<file path="src/rtl/control.sv">
// -----------------------------------------------------------------------------
// control
//
// Main control unit of the pipelined MIPS-style processor. It sits in the
// decode stage. The 6-bit opcode is decoded combinationally into the datapath
// control word. The word is then registered so it lines up with the ID/EX
// pipeline boundary.
//
// Supported opcodes are R-type, lw, sw and beq. Any other opcode decodes to an
// all-zero bubble, so no register or memory write enable is ever asserted.
//
// Ports:
//   clk        in   1  system clock; outputs update on its rising edge
//   reset      in   1  asynchronous, active-high; clears every output
//   instru     in   6  instruction opcode field, bits [31:26]
//   RegDest    out  1  write-register select: 1 = rd, 0 = rt
//   SaltoCond  out  1  conditional branch (beq)
//   LeerMem    out  1  data-memory read enable
//   MemaReg    out  1  write-back select: 1 = memory data, 0 = ALU result
//   ALUOp      out  2  00 add, 01 subtract/compare, 10 use funct, 11 unused
//   EscrMem    out  1  data-memory write enable
//   FuenteALU  out  1  ALU operand B: 1 = sign-extended immediate, 0 = rt
//   EscrReg    out  1  register-file write enable
// -----------------------------------------------------------------------------
module control (
    input  logic       clk,
    input  logic       reset,
    input  logic [5:0] instru,
    output logic       RegDest,
    output logic       SaltoCond,
    output logic       LeerMem,
    output logic       MemaReg,
    output logic [1:0] ALUOp,
    output logic       EscrMem,
    output logic       FuenteALU,
    output logic       EscrReg
);

    localparam logic [5:0] OP_RTYPE = 6'b000000;
    localparam logic [5:0] OP_LW    = 6'b100011;
    localparam logic [5:0] OP_SW    = 6'b101011;
    localparam logic [5:0] OP_BEQ   = 6'b000100;

    localparam logic [1:0] ALU_ADD   = 2'b00;
    localparam logic [1:0] ALU_SUB   = 2'b01;
    localparam logic [1:0] ALU_FUNCT = 2'b10;

    typedef struct packed {
        logic       reg_dest;
        logic       fuente_alu;
        logic       mema_reg;
        logic       escr_reg;
        logic       leer_mem;
        logic       escr_mem;
        logic       salto_cond;
        logic [1:0] alu_op;
    } ctrl_t;

    ctrl_t ctrl_d;
    ctrl_t ctrl_q;

    // Opcode decode. Fields that are don't-care for an opcode are left at 0.
    // They are never X.
    always_comb begin
        // NOTE: default the whole word first so every path assigns every bit;
        // this keeps the block purely combinational (no latch) and makes the
        // unknown-opcode bubble fall out for free.
        ctrl_d = '0;
        case (instru)
            OP_RTYPE: begin
                ctrl_d.reg_dest = 1'b1;
                ctrl_d.escr_reg = 1'b1;
                ctrl_d.alu_op   = ALU_FUNCT;
            end
            OP_LW: begin
                ctrl_d.fuente_alu = 1'b1;
                ctrl_d.mema_reg   = 1'b1;
                ctrl_d.escr_reg   = 1'b1;
                ctrl_d.leer_mem   = 1'b1;
                ctrl_d.alu_op     = ALU_ADD;
            end
            OP_SW: begin
                ctrl_d.fuente_alu = 1'b1;
                ctrl_d.escr_mem   = 1'b1;
                ctrl_d.alu_op     = ALU_ADD;
            end
            OP_BEQ: begin
                ctrl_d.salto_cond = 1'b1;
                ctrl_d.alu_op     = ALU_SUB;
            end
            default: ctrl_d = '0;
        endcase
    end

    // ID/EX control register. Reset clears it immediately, so no stale
    // enable survives a reset.
    always_ff @(posedge clk or posedge reset) begin
        // NOTE: non-blocking assignment for registered state, so every flop
        // samples the pre-edge value regardless of block evaluation order.
        if (reset) begin
            ctrl_q <= '0;
        end else begin
            ctrl_q <= ctrl_d;
        end
    end

    assign RegDest   = ctrl_q.reg_dest;
    assign FuenteALU = ctrl_q.fuente_alu;
    assign MemaReg   = ctrl_q.mema_reg;
    assign EscrReg   = ctrl_q.escr_reg;
    assign LeerMem   = ctrl_q.leer_mem;
    assign EscrMem   = ctrl_q.escr_mem;
    assign SaltoCond = ctrl_q.salto_cond;
    assign ALUOp     = ctrl_q.alu_op;

endmodule

</file>
<file path="config.mk">
export PLATFORM = ihp-sg13g2
export DESIGN_NAME = control
export DESIGN_NICKNAME = d
export VERILOG_FILES = /design/src/rtl/control.sv
export SDC_FILE = /design/constraint.sdc
export NUM_CORES = 1
export LEC_CHECK = 0
export BUFFER_PORTS_ARGS = -buffer_cell sg13g2_buf_2
export CAP_MARGIN = 20
export CORE_AREA = 25 25 88 91
export DETAILED_ROUTE_END_ITERATION = 8
export DIE_AREA = 0 0 113 116
export PLACE_DENSITY = 0.39
export SETUP_SLACK_MARGIN = 0.5
export SYNTH_ARGS = -nofsm -noshare
export SYNTH_HDL_FRONTEND = slang
export SYNTH_SLANG_ARGS = --single-unit
</file>
<file path="constraint.sdc">
create_clock -name clk -period 0.8 [get_ports clk]
set_clock_uncertainty 0.05 [all_clocks]
set_input_delay 0.16 -clock clk [delete_from_list [all_inputs] [get_ports clk]]
set_output_delay 0.16 -clock clk [all_outputs]
set_load 0.05 [all_outputs]
</file>
==> results of run 1 <==
stage by stage:
step | setup slack, ns | hold slack (ns)
after floorplan | 0.199 | 0.167
after global placement | 0.0992 | 0.256
after detailed placement | 0.0947 | 0.256
after CTS | 0.138 | 0.105
after global routing | 0.116 | 0.0709
final | 0.148 | 0.0825
state kept, by name (all words and copies together), names as in the netlist:
signal     count
LeerMem        1
RegDest        1
SaltoCond      1
EscrMem        1
EscrReg        1
FuenteALU      1
where the power goes:
| group | total [mW] | internal [mW] | switching, mW |
|---|---|---|---|
| Sequential | 0.414 | 0.412 | 0.00182 |
| Clock | 0.134 | 0.0734 | 0.0603 |
| Combinational | 0.0987 | 0.0617 | 0.0370 |
layout make-up:
type	count	area, sq um
clock buffers	3	27.2
fillers	281	3020
inverters	3	45.4
multi-input cells	11	169
flip-flops and latches	6	305
repair buffers	19	445
worst max path at each step:
stage                 startpoint                   to  slack [ns]  depth (start not counted)
4_1_cts        LeerMem$_DFF_PP0_              LeerMem        0.14                          1
5_1_grt        LeerMem$_DFF_PP0_              LeerMem        0.12                          1
3_5_place_dp           instru[1]  SaltoCond$_DFF_PP0_        0.09                          3
3_3_place_gp           instru[1]  SaltoCond$_DFF_PP0_         0.1                          3
6_report       LeerMem$_DFF_PP0_              LeerMem        0.15                          1
2_1_floorplan          instru[1]  SaltoCond$_DFF_PP0_        0.20                          2
layer usage:
metal | routed length [um] | share of wire (%)
Metal2 | 430 | 34
Metal3 | 825 | 66
Metal5 | 0 | 0
Metal4 | 0 | 0
layout by cell type, fill, tap and decap left out:
cell / count
a21oi_2: 1
buf_1: 2
buf_16: 2
buf_2: 4
buf_8: 14
dfrbpq_2: 6
inv_1: 2
inv_16: 1
nand2_2: 1
nand2b_2: 1
nand3_1: 1
nor2_2: 1
nor3_2: 1
nor4_2: 3
or3_1: 1
or3_2: 1
cells by family after synthesis:
| family | after synthesis | share of synthesized area [%] |
|---|---|---|
| compound gates | 1 | 2.00 |
| buf+inv | 6 | 8.40 |
| flops | 6 | 64.8 |
| simple gates | 10 | 24.8 |
timing repair:
item / in CTS / in global routing
setup buffers: 2 / 1
resized for setup: 27 / 9
endpoints found under the setup margin: 21 / 15
pin swaps: 3 / 3
==> run metrics, run 1 <==
status=finished, final reports clean; CTS clk-pin slew, worst paths=0.04 ns; Synth Instances=23; fmax=1530 MHz; antenna violations before repair=0; Max Cap Viol=0; WHS Path Cells=2; area leader, netlist=dfrbpq_1; I/O Pins=17; Core Util, Final=24.7%; slowest stage delay, CP=0.21 ns; Final Instance Area=991 sq um; count leader, synth=dfrbpq_1; residual DRC count=0; Top Usage Layer GRT=Metal3; Tot Pwr=0.647 mW; chip width=113 um; TAP cells=0; GR Util Metal3=3.36%; port buffer count=16; sequential share of the synthesized area=64.8%; kind of critical path=reg -> out; layout cell share with drive strength beyond 1=85.7%; Area Growth Syn to Fin=118%; First DRT Iteration DRCs=7; RePlAce Congestion=0.549; top cell type's share of synthesized area=64.8%; H-tree lvl count=1; Die Span Y=116 um; Die ar.=0.0131 sq mm; WP buf/inv=1; largest net degree at the start of global routing=7; Period minus WS final=0.652 ns; yosys warns=1; Syn Area/Cell=19.7 sq um; vias in the first global route=274; Max VDD drop=1130 uV; crit-path cells=buf_8; Metal2 Use GR=2.18%; CP arrival=0.44 ns; Total Routing Usage GR=1.42%; DPL Wire Length=1050 um; Slowest-stage cell, CP=dfrbpq_2; Layout Cells excl Fill=42; Initial Util=11.3%; Leakage=201 nW; max-fanout violation count=0; RSZ-0062 raised after global routing=true; setup TNS=0 ns; pwr dens=653 mW/mm^2; most frequent cells after synthesis=dfrbpq_1, buf_1, inv_1; required time of the critical path=0.59 ns; Vias per Instance=5.38; Num CTS Buffers=3; Placed Area=621 sq um; Startpoint Class=flop; nets=52; Setup Viol. Count Final=0; Post-Route WL=1260 um; core area=0.00401 sq mm; #FFs+latches synth=6; Root Buffer=buf_2; Pins Over Slew Limit=0; DRT Pass-1 Iters=3; DR WL/cell=29.9 um; Crit. End Element=primary output; Final Cycle Share=81.5%; largest buffer count on any clock path=2; GRT Residual Overflow=0; TritonCTS clock tree=done; DR vias=226; syn_nets=31; post-synth cell types=13; first-pass GRT wire length=1820 um; placed insts=36; Metal4 GRT Util=0%; family with the most delay on the worst path=flip-flops; Rows=17; worst-path fanout max=2; Hold Vio Cnt, Final=0; Slew @ Worst Pin=0.0905 ns; ys flop type=dfrbpq_1; post-synthesis cell area=454 sq um; Hold EP=SaltoCond$_DFF_PP0_; max_slew headroom=96.4%; final antenna-violating net count=0; type of the most critical hold path=in -> reg; Synth area leaders=dfrbpq_1, buf_1, nor4_1, nor4_2, inv_1; CTS Sinks=6; Ant. Diodes=0; hold path start=instru[4]; hold buffers post-CTS=0
No activity file was read; power rests on OpenSTA's default activity.
==> run 2: changes to the inputs <==
ABC_AREA = 1   (was unset)
==> run 2 against run 1 <==
Routed wire length decreased by 16%. Fmax rose by 0.47%. Clock-buffer cell count did not move. Sequential cell count is the same. Via count down 16%. Largest cell class unchanged. Final cell count up 7.1%. Worst setup slack better by 0.0031 ns. Sequential share of layout area is 0.98 points lower. Critical path depth stayed put. Sequential power hardly changed. First-iteration DRC count is 29% lower.
==> run metrics, run 2 <==
setup TNS=0 ns (unchanged); Period minus WS final=0.649 ns (-0.00305 ns); Max VDD drop=2760 uV (+140%); I/O Pins=17 (unchanged); TAP cells=0 (unchanged); CP arrival=0.44 ns (about the same); post-synth cell types=11 (-2); #FFs+latches synth=6 (unchanged); placed insts=41 (+14%); residual DRC count=0 (unchanged); most frequent cells after synthesis=dfrbpq_1, inv_1, nand2_2; WP buf/inv=1 (unchanged); Die Span Y=116 um (unchanged); Tot Pwr=0.653 mW (+1.1%); kind of critical path=reg -> out; CTS clk-pin slew, worst paths=0.04 ns (about the same); RSZ-0062 raised after global routing=true; commonest non-fill, non-tap cell in the layout=buf_8; first-pass GRT wire length=1570 um (-14%); worst-path fanout max=2 (unchanged); Crit. End Element=primary output; Total Routing Usage GR=1.25% (-0.17 points); largest net degree at the start of global routing=7 (unchanged); family with the most delay on the worst path=flip-flops; max_slew headroom=96.2% (-0.21 points); Ant. Diodes=0 (unchanged); Initial Util=11.9% (+0.63 points); Max Cap Viol=0 (unchanged); Setup Viol. Count Final=0 (unchanged); Leakage=200 nW (-0.22%); Synth Instances=28 (+22%); final antenna-violating net count=0 (unchanged); Pins Over Slew Limit=0 (unchanged); area leader, netlist=dfrbpq_1; DR WL/cell=23.5 um (-21%); Hold Vio Cnt, Final=0 (unchanged); nets=55 (+5.8%); largest buffer count on any clock path=2 (unchanged); Worst Hold Margin=0.0748 ns (-0.00775 ns); CTS Sinks=6 (unchanged); RePlAce Congestion=0.507 (-7.6%); type of the most critical hold path=in -> reg; Area Growth Syn to Fin=114%; Metal3 WL post-DR=532 um (-36%); slowest stage delay, CP=0.21 ns (about the same); sequential share of the synthesized area=61.4% (-3.4 points); port buffer count=16 (unchanged); Critical path origin=SaltoCond$_DFF_PP0_; chip width=113 um (unchanged); GRT Residual Overflow=0 (unchanged); hold path start=instru[3]; core area=0.00401 sq mm (unchanged); First DRT Iteration DRCs=5 (-2); DRT Pass-1 Iters=2 (-1); count leader, synth=dfrbpq_1; Slowest-stage cell, CP=dfrbpq_2; Synth area leaders=dfrbpq_1, nand2_2, nor2_2, inv_1, buf_1; syn_nets=36 (+16%); multi-input combinational cell area=143 sq um (-15%); post-synthesis cell area=479 sq um (+5.6%); vias in the first global route=232 (-15%); ys flop type=dfrbpq_1; top cell type's share of synthesized area=61.4% (-3.4 points); Slew @ Worst Pin=0.0959 ns (+0.00537 ns); Root Buffer=buf_2; status=finished, final reports clean; fmax=1540 MHz (+0.47%); Metal2 wire length=525 um (+22%); crit-path cells=buf_8; hold buffers post-CTS=0 (unchanged); Layout fillers=277 (-1.4%); max-fanout violation count=0 (unchanged); H-tree lvl count=1 (unchanged); Die ar.=0.0131 sq mm (unchanged); antenna violations before repair=0 (unchanged); DR vias=189 (-16%); Vias per Instance=4.20 (-22%); required time of the critical path=0.59 ns (about the same); Final Cycle Share=81.2% (-0.38 points); sequential standard cell area=305 sq um (unchanged); Startpoint Class=flop; Num CTS Buffers=3 (unchanged); yosys warns=1 (unchanged); Layout Cells excl Fill=45 (+7.1%); Metal4 WL post-DR=0 um (unchanged); layout cell share with drive strength beyond 1=86.7% (+0.95 points); commonest non-fill, non-tap cells in the layout=buf_8, dfrbpq_2, nand2_2; Syn Area/Cell=17.1 sq um (-13%); Rows=17 (unchanged); Post-Route WL=1060 um (-16%); TritonCTS clock tree=done; pwr dens=638 mW/mm^2 (-2.2%)
[run 2: changes by cell type after synthesis, sizes merged]
| cell | previous run | this run |
|---|---|---|
| inv | 3 | 6 |
| nor2b | 0 | 1 |
| nor2 | 1 | 4 |
| nor4 | 3 | 0 |
| nand2 | 1 | 6 |
| nand2b | 1 | 0 |
| or3 | 2 | 0 |
| a21oi | 1 | 0 |
[run 2: cell type report]
type                    instances  share of cell area, %
repair buffers                 17                   46.1
multi-input cells              13                   14.0
inverters                       6                   7.45
clock buffers                   3                   2.66
flip-flops and latches          6                   29.8
[run 2: final timing paths]
check | endpoint | depth (start not counted) | slack (ns)
max in group asynchronous | EscrReg$_DFF_PP0_ | 2 | 0.51
hold / removal | SaltoCond$_DFF_PP0_ | 2 | 0.07
setup / recovery | ALUOp[0] | 1 | 0.15
min in group asynchronous | EscrMem$_DFF_PP0_ | 2 | 0.16
[run 2: kinds of logic after synthesis]
family	after synthesis	share of synthesized area, %
buffers and inverters	9	11.7
AND/OR/NAND/NOR	13	26.9
flip-flops	6	61.4
[run 2: timing repair]
item	in CTS	in global routing
pin swaps	6	7
setup buffers	1	0
resized for setup	30	4
endpoints found under the setup margin	21	15
[run 2: through the flow]
stage | utilization [%] | area, sq um | setup WS, ns
6_report | 25.5 | 1020 | 0.151
4_1_cts | 24.0 | 963 | 0.145
5_1_grt | 25.5 | 1020 | 0.126
3_3_place_gp | 16.4 | 657 | 0.120
3_5_place_dp | 16.4 | 657 | 0.115
2_1_floorplan | - | 582 | 0.220
[run 2: report_power, final]
| part | switching, mW | internal [mW] |
|---|---|---|
| combinational | 0.0339 | 0.0704 |
| sequential | 0.00166 | 0.412 |
| clock | 0.0617 | 0.0734 |
| total | 0.0973 | 0.556 |
[run 2: routing by layer]
| metal | up-vias | GRT usage, % | share of wire [%] |
|---|---|---|---|
| Metal3 | 0 | 2.32 | 50 |
| Metal4 | 0 | 0 | 0 |
| Metal2 | 72 | 2.71 | 50 |
| Metal1 | 117 | - | - |
| Metal5 | - | 0 | 0 |
